The PDK used here is ASAP7 with modified .lib files: the timing, capacitance and power values were changed, while the .lef, .gds and wire RC files are unchanged. All results below are for the modified .lib, and differ from what the original PDK gives.

`src/rtl/timer_pkg.sv`:
```
// timer_pkg: shared state encoding, BCD limits and preset validation for the MM:SS timer
package timer_pkg;

    typedef enum logic [1:0] {IDLE, RUN, PAUSE, DONE} state_t;

    localparam logic [3:0] BCD_NIB_MAX  = 4'd9;
    localparam logic [3:0] SEC_TENS_MAX = 4'd5;
    localparam logic [7:0] SEC_WRAP     = 8'h59;

    function automatic logic bcd_valid(input logic [7:0] mm, input logic [7:0] ss);
        return (mm[7:4] <= BCD_NIB_MAX) && (mm[3:0] <= BCD_NIB_MAX) &&
               (ss[7:4] <= SEC_TENS_MAX) && (ss[3:0] <= BCD_NIB_MAX);
    endfunction

endpackage

```
`src/rtl/sync_edge_det.sv`:
```
// sync_edge_det: multi-flop synchroniser followed by a registered one-cycle rising-edge pulse
module sync_edge_det #(
    parameter int STAGES = 2
) (
    input  logic clk,
    input  logic rst_n,
    input  logic d_i,
    output logic pulse_o
);

    logic [STAGES-1:0] sync_q;
    logic              prev_q;
    logic              pulse_q;

    // shift the async input through the chain, then pulse once per rising edge
    always_ff @(posedge clk or negedge rst_n) begin
        if (!rst_n) begin
            sync_q  <= '0;
            prev_q  <= 1'b0;
            pulse_q <= 1'b0;
        end else begin
            sync_q  <= {sync_q[STAGES-2:0], d_i};
            prev_q  <= sync_q[STAGES-1];
            pulse_q <= sync_q[STAGES-1] & ~prev_q;
        end
    end

    assign pulse_o = pulse_q;

endmodule

```
`src/rtl/mmss_countdown.sv`:
```
// mmss_countdown: BCD MM:SS countdown timer driven by a synchronised 1 Hz square wave
// Optional feature: define MMSS_AUTORELOAD_EN to reload the preset and keep running at 00:00.
module mmss_countdown
    import timer_pkg::*;
#(
    parameter int SYNC_STAGES = 2
) (
    input  logic       mclk,
    input  logic       reset,
    input  logic       tick_in,
    input  logic       load,
    input  logic       start,
    input  logic       stop,
    input  logic [7:0] preset_mm,
    input  logic [7:0] preset_ss,
    output logic [7:0] min_bcd,
    output logic [7:0] sec_bcd,
    output logic       tick_en,
    output logic       running,
    output logic       done,
    output logic       expired,
    output logic       load_err
);

    state_t     state_q, state_d;
    logic [7:0] min_q, min_d, sec_q, sec_d;
    logic [7:0] pre_mm_q, pre_mm_d, pre_ss_q, pre_ss_d;
    logic       expired_q, expired_d, load_err_q, load_err_d;
    logic       running_q, done_q;
    logic       tick;
    logic [7:0] sec_dec, min_dec;
    logic       at_zero, at_one;
`ifdef MMSS_AUTORELOAD_EN
    logic       reload_q, reload_d;
`endif

    sync_edge_det #(.STAGES(SYNC_STAGES)) u_sync (
        .clk    (mclk),
        .rst_n  (reset),
        .d_i    (tick_in),
        .pulse_o(tick)
    );

    assign at_zero = {min_q, sec_q} == 16'h0000;
    assign at_one  = {min_q, sec_q} == 16'h0001;

    // per-nibble BCD decrement; minutes only borrow when seconds wrap from 00
    always_comb begin
        sec_dec = (sec_q == 8'h00) ? SEC_WRAP :
                  (sec_q[3:0] == 4'd0) ? {sec_q[7:4] - 4'd1, BCD_NIB_MAX} :
                  {sec_q[7:4], sec_q[3:0] - 4'd1};
        min_dec = (sec_q != 8'h00 || min_q == 8'h00) ? min_q :
                  (min_q[3:0] == 4'd0) ? {min_q[7:4] - 4'd1, BCD_NIB_MAX} :
                  {min_q[7:4], min_q[3:0] - 4'd1};
    end

    // next state: load beats stop beats start beats tick
    always_comb begin
        state_d    = state_q;
        min_d      = min_q;
        sec_d      = sec_q;
        pre_mm_d   = pre_mm_q;
        pre_ss_d   = pre_ss_q;
        expired_d  = 1'b0;
        load_err_d = 1'b0;
`ifdef MMSS_AUTORELOAD_EN
        reload_d   = 1'b0;
`endif
        if (load) begin
            if (bcd_valid(preset_mm, preset_ss)) begin
                pre_mm_d = preset_mm;
                pre_ss_d = preset_ss;
                min_d    = preset_mm;
                sec_d    = preset_ss;
                state_d  = IDLE;
            end else begin
                load_err_d = 1'b1;
            end
        end else begin
`ifdef MMSS_AUTORELOAD_EN
            if (reload_q) begin
                min_d = pre_mm_q;
                sec_d = pre_ss_q;
            end
`endif
            if (stop) begin
                if (state_q == RUN) state_d = PAUSE;
            end else if (start) begin
                if ((state_q == IDLE || state_q == PAUSE) && !at_zero) state_d = RUN;
`ifdef MMSS_AUTORELOAD_EN
            end else if (tick && state_q == RUN && !reload_q && !at_zero) begin
`else
            end else if (tick && state_q == RUN && !at_zero) begin
`endif
                min_d = min_dec;
                sec_d = sec_dec;
                if (at_one) begin
                    expired_d = 1'b1;
`ifdef MMSS_AUTORELOAD_EN
                    reload_d  = 1'b1;
`else
                    state_d   = DONE;
`endif
                end
            end
        end
    end

    // state, count, preset and registered status outputs
    always_ff @(posedge mclk or negedge reset) begin
        if (!reset) begin
            state_q    <= IDLE;
            min_q      <= 8'h00;
            sec_q      <= 8'h00;
            pre_mm_q   <= 8'h00;
            pre_ss_q   <= 8'h00;
            expired_q  <= 1'b0;
            load_err_q <= 1'b0;
            running_q  <= 1'b0;
            done_q     <= 1'b0;
`ifdef MMSS_AUTORELOAD_EN
            reload_q   <= 1'b0;
`endif
        end else begin
            state_q    <= state_d;
            min_q      <= min_d;
            sec_q      <= sec_d;
            pre_mm_q   <= pre_mm_d;
            pre_ss_q   <= pre_ss_d;
            expired_q  <= expired_d;
            load_err_q <= load_err_d;
            running_q  <= state_d == RUN;
            done_q     <= state_d == DONE;
`ifdef MMSS_AUTORELOAD_EN
            reload_q   <= reload_d;
`endif
        end
    end

    assign min_bcd  = min_q;
    assign sec_bcd  = sec_q;
    assign running  = running_q;
    assign tick_en  = running_q;
    assign done     = done_q;
    assign expired  = expired_q;
    assign load_err = load_err_q;

endmodule

```
`config.mk`:
```
export PLATFORM = asap7
export DESIGN_NAME = mmss_countdown
export DESIGN_NICKNAME = d
export VERILOG_FILES = /design/src/rtl/timer_pkg.sv /design/src/rtl/sync_edge_det.sv /design/src/rtl/mmss_countdown.sv
export SDC_FILE = /design/constraint.sdc
export NUM_CORES = 1
export LEC_CHECK = 0
export ABC_AREA = 1
export BC_NLDM_LIB_FILES = /design/modified/asap7sc7p5t_AO_RVT_FF_nldm_211120.lib /design/modified/asap7sc7p5t_INVBUF_RVT_FF_nldm_220122.lib /design/modified/asap7sc7p5t_OA_RVT_FF_nldm_211120.lib /design/modified/asap7sc7p5t_SIMPLE_RVT_FF_nldm_211120.lib /design/modified/asap7sc7p5t_SEQ_RVT_FF_nldm_220123.lib
export BUFFER_PORTS_ARGS = -buffer_cell BUFx2_ASAP7_75t_R
export CAP_MARGIN = 20
export CORE_UTILIZATION = 30
export CORNER = BC
export CTS_BUF_LIST = BUFx16f_ASAP7_75t_R
export CTS_CLUSTER_SIZE = 30
export DETAILED_ROUTE_END_ITERATION = 8
export GPL_TIMING_DRIVEN = 0
export MAX_ROUTING_LAYER = M5
export SKIP_CTS_REPAIR_TIMING = 1
export SLEW_MARGIN = 15
export SYNTH_ARGS = -nofsm -noshare
export SYNTH_HDL_FRONTEND = slang
export SYNTH_SLANG_ARGS = --single-unit
```
`constraint.sdc`:
```
# times in ps, capacitances in fF
create_clock -name mclk -period 125 [get_ports mclk]
set_clock_uncertainty 5 [all_clocks]
set_input_delay 6.25 -clock mclk [delete_from_list [all_inputs] [get_ports mclk]]
set_output_delay 6.25 -clock mclk [all_outputs]
set_load 1 [all_outputs]
```
`asap7_excerpts/config.mk`:
```
# Excerpt of asap7/config.mk
# A value set with ?= is a default, which the design's own settings replace.
export DONT_USE_CELLS          = *x1p*_ASAP7* *xp*_ASAP7*
export DONT_USE_CELLS          += SDF* ICG*
export IO_PLACER_H             ?= M4
export IO_PLACER_V             ?= M5
export MIN_ROUTING_LAYER       ?= M2
export MIN_CLK_ROUTING_LAYER   ?= M4
export MAX_ROUTING_LAYER       ?= M7
```
`asap7_excerpts/tech.lef`:
```
# Excerpt of asap7/lef/asap7_tech_1x_201209.lef
LAYER M2
  TYPE ROUTING ;
  DIRECTION HORIZONTAL ;
  WIDTH 0.018 ;
  PITCH 0.045 0.036 ;
END M2
LAYER M3
  TYPE ROUTING ;
  DIRECTION VERTICAL ;
  PITCH 0.036 ;
  WIDTH 0.018 ;
END M3
LAYER M4
  TYPE ROUTING ;
  DIRECTION HORIZONTAL ;
  PITCH 0.048 ;
  WIDTH 0.024 ;
END M4
LAYER M5
  TYPE ROUTING ;
  DIRECTION VERTICAL ;
  PITCH 0.048 ;
  WIDTH 0.024 ;
END M5
LAYER M6
  TYPE ROUTING ;
  DIRECTION HORIZONTAL ;
  PITCH 0.064 ;
  WIDTH 0.032 ;
END M6
LAYER M7
  TYPE ROUTING ;
  DIRECTION VERTICAL ;
  PITCH 0.064 ;
  WIDTH 0.032 ;
  TYPE ROUTING ;
  DIRECTION VERTICAL ;
END M7
# Excerpt of asap7/lef/asap7sc7p5t_28_R_1x_220121a.lef
SITE asap7sc7p5t
  CLASS CORE ;
  SIZE 0.054 BY 0.270 ;
END asap7sc7p5t
```
`asap7_excerpts/setRC.tcl`:
```
# Excerpt of asap7/setRC.tcl
# kohm/um and fF/um, for estimates until the routed wires are extracted.
set_layer_rc -layer M2 -resistance 4.62311E-02 -capacitance 1.84542E-01
set_layer_rc -layer M3 -resistance 3.63251E-02 -capacitance 1.53955E-01
set_layer_rc -layer M4 -resistance 2.03083E-02 -capacitance 1.89434E-01
set_layer_rc -layer M5 -resistance 1.93005E-02 -capacitance 1.71593E-01
set_layer_rc -layer M6 -resistance 1.18619E-02 -capacitance 1.76146E-01
set_layer_rc -layer M7 -resistance 1.25311E-02 -capacitance 1.47030E-01
set_wire_rc -signal -resistance 3.23151E-02 -capacitance 1.73323E-01
set_wire_rc -clock -resistance 5.13971E-02 -capacitance 1.44549E-01
```
`asap7_excerpts/modified/cells.lib`:
```
/* Modified .lib (not the original ASAP7 values) */
/* Excerpt of the modified library that the flow read. Cells: for some kinds of gate, the type with
   the most instances after synthesis (run 1). Some cells of the worst setup path after synthesis
   (run 1) are included. Delay tables are given for some arcs of that path, cut to the rows and
   columns near its slews and loads. Further tables are examples, with their first few index points
   only. Units and nominal conditions, the same in each file, are given once. Everything else is
   left out. */
/* /design/modified/asap7sc7p5t_AO_RVT_FF_nldm_211120.lib (modified) */
library (asap7sc7p5t_AO_RVT_FF_nldm_211120) {
  delay_model : table_lookup;
  capacitive_load_unit (1,ff);
  leakage_power_unit : "1pW";
  time_unit : "1ps";
  voltage_unit : "1V";
  input_threshold_pct_fall : 50;
  input_threshold_pct_rise : 50;
  nom_voltage : 0.77;
  output_threshold_pct_fall : 50;
  output_threshold_pct_rise : 50;
  slew_lower_threshold_pct_fall : 10;
  slew_lower_threshold_pct_rise : 10;
  slew_upper_threshold_pct_fall : 90;
  slew_upper_threshold_pct_rise : 90;
  lu_table_template (delay_template_7x7_x1) {
    variable_1 : input_net_transition;
    variable_2 : total_output_net_capacitance;
  }
  cell (AO21x1_ASAP7_75t_R) {
    area : 0.08748;
    leakage_power () {
      value : 36.0866;
    }
    pin (Y) {
      direction : output;
      function : "(A1 * A2) + (B)";
      timing () {
        related_pin : "A1";
        timing_sense : positive_unate;
        timing_type : combinational;
        cell_rise (delay_template_7x7_x1) {
          index_1 ("5, 10");
          index_2 ("0.72, 1.44, 2.88");
          values ( \
            "9.47523, 11.2232, 14.3541", \
            "10.1499, 11.9007, 15.0275" \
          );
        }
      }
    }
    pin (A1) {
      direction : input;
      capacitance : 0.682009;
      rise_capacitance : 0.682009;
      fall_capacitance : 0.672757;
    }
    pin (A2) {
      direction : input;
      capacitance : 0.69759;
      rise_capacitance : 0.69759;
      fall_capacitance : 0.697401;
    }
    pin (B) {
      direction : input;
      capacitance : 0.697909;
      rise_capacitance : 0.6895;
      fall_capacitance : 0.697909;
    }
  }
}
/* /design/modified/asap7sc7p5t_INVBUF_RVT_FF_nldm_220122.lib (modified) */
library (asap7sc7p5t_INVBUF_RVT_FF_nldm_211120) {
  lu_table_template (delay_template_7x7_x1) {
    variable_1 : input_net_transition;
    variable_2 : total_output_net_capacitance;
  }
  cell (BUFx2_ASAP7_75t_R) {
    area : 0.0729;
    leakage_power () {
      value : 51.3174;
    }
    pin (Y) {
      direction : output;
      function : "A";
    }
    pin (A) {
      direction : input;
      capacitance : 0.461634;
      rise_capacitance : 0.461634;
      fall_capacitance : 0.461365;
    }
  }
  cell (BUFx6f_ASAP7_75t_R) {
    area : 0.1458;
    pin (Y) {
      direction : output;
      function : "A";
      timing () {
        related_pin : "A";
        timing_sense : positive_unate;
        timing_type : combinational;
        cell_rise (delay_template_7x7_x1) {
          index_1 ("5, 10");
          index_2 ("5.76, 11.52");
          values ( \
            "9.27238, 11.3874", \
            "10.4006, 12.4973" \
          );
        }
      }
    }
    pin (A) {
      direction : input;
      capacitance : 1.06653;
      rise_capacitance : 1.06653;
      fall_capacitance : 1.0637;
    }
  }
  cell (INVx1_ASAP7_75t_R) {
    area : 0.04374;
    leakage_power () {
      value : 13.0465;
    }
    pin (Y) {
      direction : output;
      function : "!A";
      timing () {
        related_pin : "A";
        timing_sense : negative_unate;
        timing_type : combinational;
        cell_rise (delay_template_7x7_x1) {
          index_1 ("5, 10");
          index_2 ("0.72, 1.44");
          values ( \
            "4.11845, 5.68443", \
            "5.29046, 7.01793" \
          );
        }
      }
    }
    pin (A) {
      direction : input;
      capacitance : 0.676879;
      rise_capacitance : 0.676841;
      fall_capacitance : 0.676879;
    }
  }
}
/* /design/modified/asap7sc7p5t_OA_RVT_FF_nldm_211120.lib (modified) */
library (asap7sc7p5t_OA_RVT_FF_nldm_211120) {
  lu_table_template (delay_template_7x7_x1) {
    variable_1 : input_net_transition;
    variable_2 : total_output_net_capacitance;
  }
  power_lut_template (power_template_7x7_x1) {
    variable_1 : input_transition_time;
    variable_2 : total_output_net_capacitance;
  }
  cell (OAI21x1_ASAP7_75t_R) {
    area : 0.11664;
    leakage_power () {
      value : 33.8826;
    }
    pin (Y) {
      direction : output;
      function : "(!A1 * !A2) + (!B)";
      timing () {
        related_pin : "A2";
        timing_sense : negative_unate;
        timing_type : combinational;
        cell_rise (delay_template_7x7_x1) {
          index_1 ("10, 20, 40");
          index_2 ("0.72, 1.44");
          values ( \
            "5.27816, 6.4209", \
            "6.37338, 7.67868", \
            "7.96176, 9.55572" \
          );
        }
      }
      internal_power () {
        related_pin : "B";
        when : "(!A1 * A2)";
        rise_power (power_template_7x7_x1) {
          index_1 ("5, 10, 20");
          index_2 ("0.72, 1.44");
          values ( \
            "0.327282, 0.33361", \
            "0.3197, 0.323518", \
            "0.31979, 0.322688" \
          );
        }
      }
    }
    pin (A1) {
      direction : input;
      capacitance : 0.991368;
      rise_capacitance : 0.991368;
      fall_capacitance : 0.979936;
    }
    pin (A2) {
      direction : input;
      capacitance : 0.863136;
      rise_capacitance : 0.862088;
      fall_capacitance : 0.863136;
    }
    pin (B) {
      direction : input;
      capacitance : 1.10311;
      rise_capacitance : 1.10262;
      fall_capacitance : 1.10311;
    }
  }
}
/* /design/modified/asap7sc7p5t_SIMPLE_RVT_FF_nldm_211120.lib (modified) */
library (asap7sc7p5t_SIMPLE_RVT_FF_nldm_250407) {
  lu_table_template (delay_template_7x7) {
    variable_1 : input_net_transition;
    variable_2 : total_output_net_capacitance;
  }
  power_lut_template (power_template_7x7) {
    variable_1 : input_transition_time;
    variable_2 : total_output_net_capacitance;
  }
  cell (AND2x2_ASAP7_75t_R) {
    area : 0.08748;
    cell_leakage_power : 49.3503;
    leakage_power () {
      value : 49.3503;
    }
    pin (Y) {
      direction : output;
      function : "(A * B)";
      timing () {
        related_pin : "A";
        timing_sense : positive_unate;
        timing_type : combinational;
        cell_rise (delay_template_7x7) {
          index_1 ("5, 10");
          index_2 ("1.44, 2.88, 5.76");
          values ( \
            "10.2619, 12.019, 15.0501", \
            "10.9468, 12.7023, 15.7294" \
          );
        }
      }
    }
    pin (A) {
      direction : input;
      capacitance : 0.599459;
      rise_capacitance : 0.599459;
      fall_capacitance : 0.58749;
    }
    pin (B) {
      direction : input;
      capacitance : 0.611632;
      rise_capacitance : 0.610707;
      fall_capacitance : 0.611632;
    }
  }
  cell (NAND2x1_ASAP7_75t_R) {
    area : 0.08748;
    cell_leakage_power : 29.9393;
    leakage_power () {
      value : 29.9393;
    }
    pin (Y) {
      direction : output;
      function : "(!A) + (!B)";
    }
    pin (A) {
      direction : input;
      capacitance : 0.949502;
      rise_capacitance : 0.949502;
      fall_capacitance : 0.919873;
    }
    pin (B) {
      direction : input;
      capacitance : 0.950884;
      rise_capacitance : 0.949467;
      fall_capacitance : 0.950884;
    }
  }
  cell (NAND3x1_ASAP7_75t_R) {
    area : 0.16038;
    pin (Y) {
      direction : output;
      function : "(!A) + (!B) + (!C)";
      timing () {
        related_pin : "A";
        timing_sense : negative_unate;
        timing_type : combinational;
        cell_fall (delay_template_7x7) {
          index_1 ("5, 10");
          index_2 ("1.44, 2.88, 5.76, 11.52");
          values ( \
            "5.63243, 8.01803, 12.6994, 21.9989", \
            "6.77422, 9.17572, 13.8792, 23.1843" \
          );
        }
      }
    }
    pin (A) {
      direction : input;
      capacitance : 1.2502;
      rise_capacitance : 1.24632;
      fall_capacitance : 1.2502;
    }
    pin (B) {
      direction : input;
      capacitance : 1.21612;
      rise_capacitance : 1.21612;
      fall_capacitance : 1.17663;
    }
    pin (C) {
      direction : input;
      capacitance : 1.1734;
      rise_capacitance : 1.1734;
      fall_capacitance : 1.12966;
    }
  }
  cell (NOR2x1_ASAP7_75t_R) {
    area : 0.08748;
    cell_leakage_power : 16.973;
    leakage_power () {
      value : 16.973;
    }
    pin (Y) {
      direction : output;
      function : "(!A * !B)";
      internal_power () {
        related_pin : "B";
        rise_power (power_template_7x7) {
          index_1 ("5, 10, 20");
          index_2 ("0.72, 1.44, 2.88");
          values ( \
            "0.670194, 0.685682, 0.698139", \
            "0.652973, 0.665818, 0.682745", \
            "0.649931, 0.656448, 0.667243" \
          );
        }
      }
    }
    pin (A) {
      direction : input;
      capacitance : 1.10033;
      rise_capacitance : 1.06328;
      fall_capacitance : 1.10033;
    }
    pin (B) {
      direction : input;
      capacitance : 1.11523;
      rise_capacitance : 1.11523;
      fall_capacitance : 1.11325;
    }
  }
  cell (NOR2x2_ASAP7_75t_R) {
    area : 0.1458;
    pin (Y) {
      direction : output;
      function : "(!A * !B)";
      timing () {
        related_pin : "B";
        timing_sense : negative_unate;
        timing_type : combinational;
        cell_fall (delay_template_7x7) {
          index_1 ("20, 40");
          index_2 ("2.88, 5.76");
          values ( \
            "6.46968, 8.81821", \
            "8.20406, 11.2744" \
          );
        }
      }
    }
    pin (A) {
      direction : input;
      capacitance : 2.12939;
      rise_capacitance : 2.05917;
      fall_capacitance : 2.12939;
    }
    pin (B) {
      direction : input;
      capacitance : 2.24885;
      rise_capacitance : 2.24885;
      fall_capacitance : 2.24458;
    }
  }
  cell (OR4x1_ASAP7_75t_R) {
    area : 0.10206;
    cell_leakage_power : 27.9989;
    leakage_power () {
      value : 27.9989;
    }
    pin (Y) {
      direction : output;
      function : "(A) + (B) + (C) + (D)";
      timing () {
        related_pin : "A";
        timing_sense : positive_unate;
        timing_type : combinational;
        cell_rise (delay_template_7x7) {
          index_1 ("5, 10, 20");
          index_2 ("0.72, 1.44");
          values ( \
            "7.24975, 8.74663", \
            "8.28562, 9.7843", \
            "9.71352, 11.2421" \
          );
        }
      }
    }
    pin (A) {
      direction : input;
      capacitance : 0.643791;
      rise_capacitance : 0.643791;
      fall_capacitance : 0.642272;
    }
    pin (B) {
      direction : input;
      capacitance : 0.601372;
      rise_capacitance : 0.590101;
      fall_capacitance : 0.601372;
    }
    pin (C) {
      direction : input;
      capacitance : 0.600087;
      rise_capacitance : 0.587673;
      fall_capacitance : 0.600087;
    }
    pin (D) {
      direction : input;
      capacitance : 0.617834;
      rise_capacitance : 0.604337;
      fall_capacitance : 0.617834;
    }
  }
  cell (TIEHIx1_ASAP7_75t_R) {
    area : 0.04374;
    cell_leakage_power : 0.311345;
    leakage_power () {
      value : 0.311345;
    }
    pin (H) {
      direction : output;
      function : "1";
    }
  }
  cell (XNOR2x2_ASAP7_75t_R) {
    area : 0.16038;
    cell_leakage_power : 72.5516;
    leakage_power () {
      value : 72.5516;
    }
    pin (Y) {
      direction : output;
      function : "(A * B) + (!A * !B)";
      timing () {
        related_pin : "A";
        timing_sense : non_unate;
        timing_type : combinational;
        cell_rise (delay_template_7x7) {
          index_1 ("5, 10, 20");
          index_2 ("1.44, 2.88");
          values ( \
            "15.7588, 17.4821", \
            "16.6369, 18.3643", \
            "18.1738, 19.8989" \
          );
        }
      }
    }
    pin (A) {
      direction : input;
      capacitance : 0.800858;
      rise_capacitance : 0.796114;
      fall_capacitance : 0.800858;
    }
    pin (B) {
      direction : input;
      capacitance : 0.750612;
      rise_capacitance : 0.750612;
      fall_capacitance : 0.679481;
    }
  }
}
/* /design/modified/asap7sc7p5t_SEQ_RVT_FF_nldm_220123.lib (modified) */
library (asap7sc7p5t_SEQ_RVT_FF_nldm_220123) {
  lu_table_template (delay_template_7x7) {
    variable_1 : input_net_transition;
    variable_2 : total_output_net_capacitance;
  }
  power_lut_template (passive_power_template_7x1) {
    variable_1 : input_transition_time;
  }
  cell (DFFASRHQNx1_ASAP7_75t_R) {
    area : 0.37908;
    leakage_power () {
      value : 74.3617;
    }
    pin (QN) {
      direction : output;
      function : "IQN";
      timing () {
        related_pin : "CLK";
        timing_sense : non_unate;
        timing_type : rising_edge;
        cell_fall (delay_template_7x7) {
          index_1 ("5, 10, 20");
          index_2 ("1.44, 2.88, 5.76, 11.52");
          values ( \
            "27.9041, 32.2621, 38.909, 49.6287", \
            "28.9648, 33.3232, 39.9682, 50.6875", \
            "30.894, 35.2584, 41.9037, 52.6211" \
          );
        }
      }
    }
    pin (CLK) {
      direction : input;
      capacitance : 0.437742;
      rise_capacitance : 0.437742;
      fall_capacitance : 0.437573;
      internal_power () {
        when : "(!D * !RESETN * !SETN * !QN)";
        rise_power (passive_power_template_7x1) {
          index_1 ("5, 10, 20");
          values ( \
            "0.317775, 0.313177, 0.308723" \
          );
        }
      }
    }
    pin (D) {
      direction : input;
      capacitance : 0.542383;
      rise_capacitance : 0.542383;
      fall_capacitance : 0.539845;
    }
    pin (RESETN) {
      direction : input;
      capacitance : 0.698531;
      rise_capacitance : 0.698531;
      fall_capacitance : 0.696264;
    }
    pin (SETN) {
      direction : input;
      capacitance : 1.01308;
      rise_capacitance : 1.01104;
      fall_capacitance : 1.01308;
    }
    ff (IQN,IQNN) {
      clear : "!SETN";
      clocked_on : "CLK";
      next_state : "!D";
      preset : "!RESETN";
    }
  }
}
```
The following results are with the modified .lib, not the original.
==> Use of the excerpt's cells after synthesis (run 1) <==
{ "synth_cell_usage": {"columns": ["cell_type", "count", "area_um2"], "rows": [
  ["INVx1", 42, 1.837],
  ["NOR2x1", 31, 2.712],
  ["DFFASRHQNx1", 26, 9.856],
  ["OAI21x1", 25, 2.916],
  ["NAND2x1", 13, 1.137],
  ["AO21x1", 12, 1.050],
  ["AND2x2", 5, 0.437],
  ["NAND3x1", 3, 0.481],
  ["XNOR2x2", 3, 0.481],
  ["BUFx2", 3, 0.219],
  ["BUFx6f", 2, 0.292],
  ["NOR2x2", 1, 0.146],
  ["OR4x1", 1, 0.102],
  ["TIEHIx1", 1, 0.044],
  ["types not in the excerpt (13)", 38, 4.811],
  ["total", 206, 26.521]
]} }

==> Worst setup path after synthesis (run 1), arc by arc <==
No wires, ideal clock.
{ "synth_path_start": {"path_type": "register to register", "launch_clk_at_ps": 0.0} }
{ "synth_path_arcs": {"columns": ["cell_type", "arc", "edge_in_out", "input_transition_ps", "load_fF", "cell_delay_ps", "t_out_ps"], "rows": [
  ["DFFASRHQNx1", "CLK->QN", "rise->fall", 0.0, 3.30, 32.2, 32.2],
  ["NAND2x1", "A->Y", "fall->rise", 19.9, 4.23, 18.3, 50.5],
  ["NOR2x2", "B->Y", "rise->fall", 26.0, 5.23, 9.1, 59.5],
  ["NAND2x2", "B->Y", "fall->rise", 10.9, 2.72, 8.2, 67.8],
  ["OAI21x1", "A2->Y", "rise->fall", 11.4, 2.77, 6.9, 74.7],
  ["OAI21x1", "A1->Y", "fall->rise", 10.3, 1.07, 6.1, 80.8],
  ["BUFx6f", "A->Y", "rise->rise", 7.8, 9.54, 11.3, 92.1],
  ["NAND3x1", "A->Y", "rise->fall", 9.3, 3.45, 9.9, 102.0],
  ["OAI21x1", "A2->Y", "fall->rise", 16.5, 0.54, 5.7, 107.7]
]} }
{ "synth_path_end": {"arrival_time_ps": 107.7, "required_time_ps": 109.9, "path_slack_ps": 2.2} }

The following results are with the modified .lib, not the original.
==> results.md, run 1 <==
- Sequential area share after synthesis: 0.372
- CP Max Fanout: 5
- Final instance area: 37.5 um^2
- CP endpoint kind: register
- Die area: 130 um^2
- Relative slew slack: 0.811
- Fmax: 8150 MHz
- Most frequent cells in the layout: 60 x BUFx2, 43 x INVx1, 30 x NOR2x1
- Vias in the first global route: 1878
- Xor/xnor share of the synthesized area: 0.0302
- H-tree levels: 1
- Startpoint types: register
- GRT Resource Usage Total: 0.0655
- Post-synth ARST share: 1.00
- Initial cell density of the core: 0.309
- Clock latency on the worst-skew pair: 21 ps
- Min Hold Slack: -3.22 ps
- CTS tree: done
- Synth cell types: 27
- Synth warn: 1
- Post-synth top flop: DFFASRHQNx1
- Max-Cap Viols: 0
- Total wire length: 551 um
- Adder-cell share of the synthesized area: 0
- Largest net degree at the start of global routing: 27
- Core box area: 85.8 um^2
- Die Span Y: 11.4 um
- Final hold vios: 16
- Post-Syn Area: 26.5 um^2
- Hold WC Path Type: primary input to async pin
- Outcome: finished with violations
- Worst EP arrival: 129 ps
- M3 wire length: 270 um
- CTS clock-pin slew for the worst setup and hold paths: 8 ps
- #FFs+latches synth: 26
- Post-route antenna net violation count: 0
- M4 wire length: 35 um
- # DRC: 0
- Mapped Avg Cell Area: 0.129 um^2
- Layout fillers: 492
- M2 wire length: 230 um
- Row count: 34
- Multi-input gate area in the final layout: 14.2 um^2
- Placer Congestion: 0.549
- Via Count: 2033
- ANT cells: 0
- Max IR drop VDD: 9940 uV
- Clock Path Buffers: 2
- Wire length of the first global-routing pass: 860 um
- Static Leak: 0.00949 uW
- Total clock sinks: 26
- Final setup viols: 0
- Post-layout util: 0.437
- Fin crit share: 0.981
- Detailed Routing Iterations Pass 1: 2
- Share of cells above drive strength 1: 0.404
- Pwr/cell area: 45000 nW/um^2
- Grt ovf: 0
- Unrepaired setup endpoints after global routing: true
- Reg area: 9.86 um^2
- Final #Nets: 342
- Pre-CTS setup slack: -7.76 ps
- Fin worst setup slack: 2.32 ps
- Post-synthesis simple-gate area fraction: 0.239
- Mapped Cells: 206
- Combinational family with the most area after synthesis: compound AO/OA/AOI/OAI gates
- Dpl hpwl: 405 um
- Failing checks: hold timing
- Final Max Slew Viols: 0
- CP required: 131 ps
- Post-layout minimum cycle time: 123 ps
- Chip Width: 11.4 um
- Port buffer count: 42
- Initial DRC count: 48
- P&R area growth vs syn: 41.3%
- CTS Buf Count: 3
- Commonest non-fill, non-tap cell in the layout: BUFx2
- Post-place instance area: 32.7 um^2
- WL/cell: 1.42 um
- Slew @ Worst Pin: 60.5 ps
- Post-synthesis compound-gate area fraction: 0.255
- Via density: 5.25
- # IOs: 43
- Crit path kind: register to register
- CTS Root Cell: BUFx16f
## cell usage after synthesis, types with 2 or more instances
cell type,count,area share
AND2x2,5,0.016
AO21x1,12,0.040
XOR2x2,2,0.012
NOR2x1,31,0.10
AND3x1,2,0.0066
AOI22x1,4,0.022
XNOR2x2,3,0.018
OA21x2,13,0.050
NAND2x1,13,0.043
NAND2x2,6,0.033
INVx1,42,0.069
AOI21x1,3,0.013
DFFASRHQNx1,26,0.37
NAND3x1,3,0.018
BUFx6f,2,0.011
OAI22x1,2,0.011
BUFx2,3,0.0082
OAI21x1,25,0.11
## final timing paths
kind / start / end / slack (ps) / cells past startpoint
setup / recovery: sec_bcd[1] / min_bcd[3] / 2 / 9
hold / removal: reset / sec_bcd[0] / -3 / 2
setup reg to reg: sec_bcd[1] / min_bcd[3] / 2 / 9
hold reg to reg: u_sync.sync_q[0] / u_sync.sync_q[1] / 16 / 1
max in group asynchronous: reset / u_sync.prev_q / 103 / 2
min in group mclk: preset_ss[5] / sec_bcd[5] / -1 / 5
## critical path, cell delays in order (launching register included)
cell and delay (ps):
DFFASRHQNx1 35, NAND2x2 11, NOR2x2 6, NAND2x2 7
OAI21x1 9, NOR2x1 7, OAI21x1 10, BUFx6f 12
NAND2x2 5, OAI21x1 3
## layout make-up
cell class / instances / share of cell area
plain buffers: 7 / 0.0237
inverters: 42 / 0.0490
clock buffers: 3 / 0.0257
flip-flops and latches: 26 / 0.263
tie cells: 26 / 0.0303
well taps: 68 / 0.0529
clock inverters: 1 / 0.00117
multi-input cells: 130 / 0.379
repair buffers: 84 / 0.175
## cells by family after synthesis
group                  after synthesis
AND/OR/NAND/NOR                     64
AO/OA/AOI/OAI                       61
buffers and inverters               49
flip-flops                          26
XOR/XNOR                             5
other                                1
## registers in the layout, indices dropped and copies added, names as in the netlist, 2 cells and up
register and flops:
u_sync.sync_q 2, sec_bcd 8, min_bcd 8, state_q 2
## where the power goes
group          switching (uW)  total [uW]  internal [uW]
combinational             451         946            495
clock                     105         285            180
sequential               90.3         455            365
total                     646        1690           1040
## layer usage
layer,track usage,vias to the layer above,part of all wire
M3,0.0945,89,0.49
M5,0.0131,0,0.027
M2,0.120,1080,0.42
M7,-,-,0
M4,0.0186,19,0.064
M6,-,0,0
M1,-,845,-
## through the flow
stage | hold slack, ps | total power, uW | instances | setup TNS (ps)
floorplan | -10.4 | 1080 | 231 | 0
global placement | 2.15 | 1220 | 341 | -47.5
detailed placement | 2.15 | 1230 | 341 | -53.0
CTS | -19.7 | 1520 | 345 | -61.3
global route | -0.223 | 1760 | 387 | -9.48
finish | -3.22 | 1690 | 387 | 0
Note: power is estimated with default switching activity, not from simulation.
==> run 2: changes to the inputs <==
Settings changed: CORE_ASPECT_RATIO from default to 0.6.
The following results are with the modified .lib, not the original.
==> results.md, run 2 (synthesis gave the netlist of run 1 again) <==
- Total clock sinks: 26 (unchanged)
- Via Count: 2034 (+0.049%)
- Post-layout minimum cycle time: 125 ps (+2.57 ps)
- Clock Path Buffers: 2 (unchanged)
- Max-Cap Viols: 0 (unchanged)
- Placer Congestion: 0.583 (+6.2%)
- Fin worst setup slack: -0.251 ps (-2.57 ps)
- WL/cell: 1.52 um (+7.1%)
- Max stage delay on crit path: 37 ps (about the same)
- Relative slew slack: 0.811 (about the same)
- CP Max Fanout: 5 (unchanged)
- Commonest non-fill, non-tap cell in the layout: BUFx2
- Chip Width: 14.1 um (+24%)
- Static Leak: 0.00911 uW (-4.0%)
- Pwr/cell area: 45300 nW/um^2 (+0.76%)
- Most frequent cells in the layout: 62 x BUFx2, 42 x INVx1, 31 x NOR2x1, 26 x DFFASRHQNx1, 26 x TIEHIx1
- Port buffer count: 42 (unchanged)
- GRT Resource Usage Total: 0.0681 (+0.00262)
- Initial DRC count: 20 (-58%)
- Detailed Routing Iterations Pass 1: 2 (unchanged)
- Vias in the first global route: 1764 (-6.1%)
- Post-route antenna net violation count: 0 (unchanged)
- Critical path's top delay family: simple AND/OR/NAND/NOR gates
- Post-layout util: 0.430 (-0.00749)
- Fin crit share: 1.00 (+0.0206)
- CTS tree: done
- Die area: 131 um^2 (+0.95%)
- Final setup viols: 2 (+2)
- Startpoint types: register
- Initial cell density of the core: 0.312 (+0.00308)
- CTS clock-pin slew for the worst setup and hold paths: 7 ps (about the same)
- Total wire length: 558 um (+1.3%)
- # IOs: 43 (unchanged)
- CTS Root Cell: BUFx16f
- CP Buf/Inv Count: 1 (unchanged)
- Clock latency on the worst-skew pair: 21 ps (about the same)
- Setup TNS: -0.351 ps (-0.351 ps)
- Min Hold Slack: -0.865 ps (+2.35 ps)
- Grt ovf: 0 (unchanged)
- Final hold vios: 9 (-7)
- Core box area: 84.9 um^2 (-0.99%)
- Crit path kind: register to register
- H-tree levels: 1 (unchanged)
- Crit-path slowest cell: DFFASRHQNx1
- M4 wire length: 35 um (unchanged)
- Failing checks: hold timing, setup timing
- # DRC: 0 (unchanged)
- Final #Nets: 338 (-1.2%)
- ANT cells: 0 (unchanged)
- Via density: 5.56 (+5.8%)
- CP endpoint kind: register
- Die Span Y: 9.28 um (-19%)
- Hold WC Path Type: primary input to async pin
- Slew @ Worst Pin: 60.5 ps (+0.00446 ps)
- Worst EP arrival: 131 ps (+2 ps)
- Dpl hpwl: 429 um (+5.9%)
- Unrepaired setup endpoints after global routing: true
- P&R area growth vs syn: 37.5%
- Largest net degree at the start of global routing: 27 (unchanged)
- Most common cell on crit path: OAI21x1
- CTS Buf Count: 3 (unchanged)
- Outcome: finished with violations
- M3 wire length: 226 um (-16%)
- Row count: 26 (-24%)
- CP required: 130 ps (about the same)
- Share of cells above drive strength 1: 0.395 (-0.00948)
- Max IR drop VDD: 10800 uV (+8.5%)
- Wire length of the first global-routing pass: 851 um (-1.0%)
- CP cell instances: NAND2x2, NOR2x2, NAND2x2, OAI21x1, OAI21x1, BUFx6f, NAND3x2, OAI21x1
- M2 wire length: 276 um (+20%)
- Final Max Slew Viols: 0 (unchanged)
- Fmax: 7980 MHz (-2.1%)
-- run 2: changes by cell type in the layout (fill, tap and decap cells not counted) --
cell	delta
BUFx6f	-1
NOR2x1	+1
INVx1	-1
BUFx2	+2
NOR2x2	-1
BUFx3	-5
-- run 2: cell type report --
class                      count  area [um^2]
fill                         456         48.4
multi-input combinational    130         14.1
sequential                    26         9.86
timing repair buffer          80         6.14
inverter                      42         1.84
tap                           52         1.52
tie                           26         1.14
clock buffer                   3        0.962
buffer                         7        0.889
-- run 2: worst register-to-register path, delay by kind of cell (launching register included) --
kind                   cells  stage delay, ps
AO/OA/AOI/OAI              3              22
flip-flops                 1              37
buffers and inverters      1              11
AND/OR/NAND/NOR            4              40
-- run 2: worst paths after layout --
check,start,end,slack (ps),cells after the start
max in group asynchronous,reset,u_sync.sync_q[1],103,2
worst min register to register,u_sync.sync_q[0],u_sync.sync_q[1],17,1
min in group mclk,preset_mm[3],min_bcd[3],-0.5,4
worst max register to register,sec_bcd[3],min_bcd[6],-0.3,8
worst min-delay path,reset,running,-0.9,2
worst max-delay path,sec_bcd[3],min_bcd[6],-0.3,8
-- run 2: metrics by stage --
step	area (um^2)	hold WS, ps	total power, uW	setup slack, ps	cells
5_1_grt	36.5	0.320	1720	-3.06	366
3_3_place_gp	32.2	2.23	1230	-6.98	325
6_report	36.5	-0.865	1650	-0.251	366
2_1_floorplan	27.6	-10.4	1080	2.17	231
3_5_place_dp	32.2	2.31	1230	-8.77	325
4_1_cts	33.2	-20.1	1520	-9.43	328
-- run 2: power breakdown --
group          switching, uW  total [uW]  internal, uW
clock                    102         280           178
sequential              92.1         458           365
combinational            442         916           474
-- run 2: per-layer routing --
metal | vias to the layer above | GRT usage | part of all wire
M3 | 75 | 0.0820 | 0.41
M5 | 0 | 0.0141 | 0.034
M2 | 1100 | 0.140 | 0.49
M7 | - | - | 0
M4 | 23 | 0.0237 | 0.063
M6 | 0 | - | 0
M1 | 836 | - | -
==> run 3: changes to the inputs <==
Settings changed: GPL_TIMING_DRIVEN 0 to default.
The following results are with the modified .lib, not the original.
==> results.md, run 3 (synthesis gave the netlist of run 1 again) <==
- Via density: 5.58 (+0.48%)
- Min Hold Slack: -1.67 ps (-0.801 ps)
- Final setup viols: 0 (-2)
- Outcome: finished with violations
- Final instance area: 35.8 um^2 (-1.9%)
- # DRC: 0 (unchanged)
- Chip Width: 14.1 um (unchanged)
- CTS clock-pin slew for the worst setup and hold paths: 7 ps (about the same)
- Crit-path slowest cell: DFFASRHQNx1
- ANT cells: 0 (unchanged)
- Multi-input gate area in the final layout: 13.9 um^2 (-1.8%)
- Pwr/cell area: 44900 nW/um^2 (-0.84%)
- Max stage delay on crit path: 31 ps (-5 ps)
- Commonest non-fill, non-tap cell in the layout: BUFx2
- Port buffer count: 42 (unchanged)
- Core box area: 84.9 um^2 (unchanged)
- Final hold vios: 10 (+1)
- Most frequent cells in the layout: 59 x BUFx2, 43 x INVx1, 31 x NOR2x1, 26 x DFFASRHQNx1, 26 x TIEHIx1
- Vias in the first global route: 1836 (+4.1%)
- CP required: 131 ps (about the same)
- Pwr Total: 1610 uW (-2.7%)
- CP Buf/Inv Count: 1 (unchanged)
- CTS Buf Count: 3 (unchanged)
- Clock Path Buffers: 2 (unchanged)
- Fmax: 8360 MHz (+4.7%)
- CP endpoint kind: register
- Initial cell density of the core: 0.312 (unchanged)
- Failing checks: hold timing
- Largest net degree at the start of global routing: 27 (unchanged)
- Grt ovf: 0 (unchanged)
- Hold WC Path Type: primary input to async pin
- M2 wire length: 252 um (-8.7%)
- Static Leak: 0.00859 uW (-5.8%)
- GRT Resource Usage Total: 0.0676 (-0.000537)
- CTS tree: done
- Detailed Routing Iterations Pass 1: 2 (unchanged)
- Post-route antenna net violation count: 0 (unchanged)
- Layout fillers: 452 (-0.88%)
- Max-Cap Viols: 0 (unchanged)
- Post-place instance area: 33.5 um^2 (+4.1%)
- Final #Nets: 334 (-1.2%)
- Wire length of the first global-routing pass: 862 um (+1.3%)
- Share of cells above drive strength 1: 0.376 (-0.0187)
- Unrepaired setup endpoints after global routing: false
- Relative slew slack: 0.820 (+0.00858)
- Crit path kind: register to register
- Worst EP arrival: 125 ps (-5 ps)
- Reg area: 9.86 um^2 (unchanged)
- # IOs: 43 (unchanged)
- Fin crit share: 0.957 (-0.0454)
- M3 wire length: 214 um (-5.3%)
- Die area: 131 um^2 (unchanged)
- Startpoint types: register
- Slew @ Worst Pin: 57.8 ps (-2.74 ps)
- M4 wire length: 44 um (+26%)
- Dpl hpwl: 447 um (+4.2%)
- Initial DRC count: 28 (+40%)
- H-tree levels: 1 (unchanged)
- Critical path's top delay family: flip-flops
- CTS Root Cell: BUFx16f
- Final Max Slew Viols: 0 (unchanged)
- P&R area growth vs syn: 35.0%
- CP cell instances: NAND2x2, NOR2x1, NAND2x2, OAI21x1, OAI21x1, BUFx4f, AO21x1
- Max IR drop VDD: 11800 uV (+9.1%)
- WL/cell: 1.46 um (-4.4%)
- Die Span Y: 9.28 um (unchanged)
- Clock latency on the worst-skew pair: 21 ps (about the same)
- CP Max Fanout: 8 (+3)
- Placer Congestion: 0.624 (+7.1%)
- Via Count: 2027 (-0.34%)
- Total clock sinks: 26 (unchanged)
- Row count: 26 (unchanged)
- Total wire length: 529 um (-5.2%)
- Setup TNS: 0 ps (+0.351 ps)
- Post-layout minimum cycle time: 120 ps (-5.67 ps)
-- run 3: per-layer routing --
metal / vias up / track usage / share of wire
M2: 1074 / 0.138 / 0.48
M6: 0 / - / 0
M3: 100 / 0.0836 / 0.40
M7: - / - / 0
M4: 23 / 0.0218 / 0.083
M5: 0 / 0.0138 / 0.034
M1: 830 / - / -
-- run 3: path summary, 6_finish.rpt --
path                                        from               end  slack (ps)  cells past startpoint
max in group asynchronous                  reset    u_sync.pulse_o         104                      2
worst min-delay path                       reset              done          -2                      2
worst max-delay path                  min_bcd[0]        sec_bcd[0]           5                      7
worst min register to register  u_sync.sync_q[0]  u_sync.sync_q[1]          17                      1
min in group mclk                   preset_mm[7]        min_bcd[7]        -0.9                      4
worst max register to register        min_bcd[0]        sec_bcd[0]           5                      7
-- run 3: cell type report --
cell class,instances,area share
multi-input combinational,130,0.388
sequential,26,0.275
timing repair buffer,83,0.183
inverter,42,0.0513
tap,52,0.0424
tie,26,0.0318
clock buffer,3,0.0269
clock inverter,1,0.00122
-- run 3: report_power, final --
| part | internal, uW | switching [uW] |
|---|---|---|
| Combinational | 450 | 454 |
| Clock | 180 | 98.8 |
| Sequential | 365 | 60.2 |
-- run 3: stage by stage --
stage,cells,util,setup slack (ps)
2_1_floorplan,231,-,2.17
3_3_place_gp,342,0.395,7.78
3_5_place_dp,342,0.395,6.02
4_1_cts,346,0.407,5.72
5_1_grt,363,0.422,0.682
6_report,363,0.422,5.42
-- run 3: worst reg2reg max path: cells and delay by family (launching register included) --
kind | cells | stage delay, ps
flops | 1 | 31
simple gates | 3 | 30
compound gates | 3 | 29
buf+inv | 1 | 14
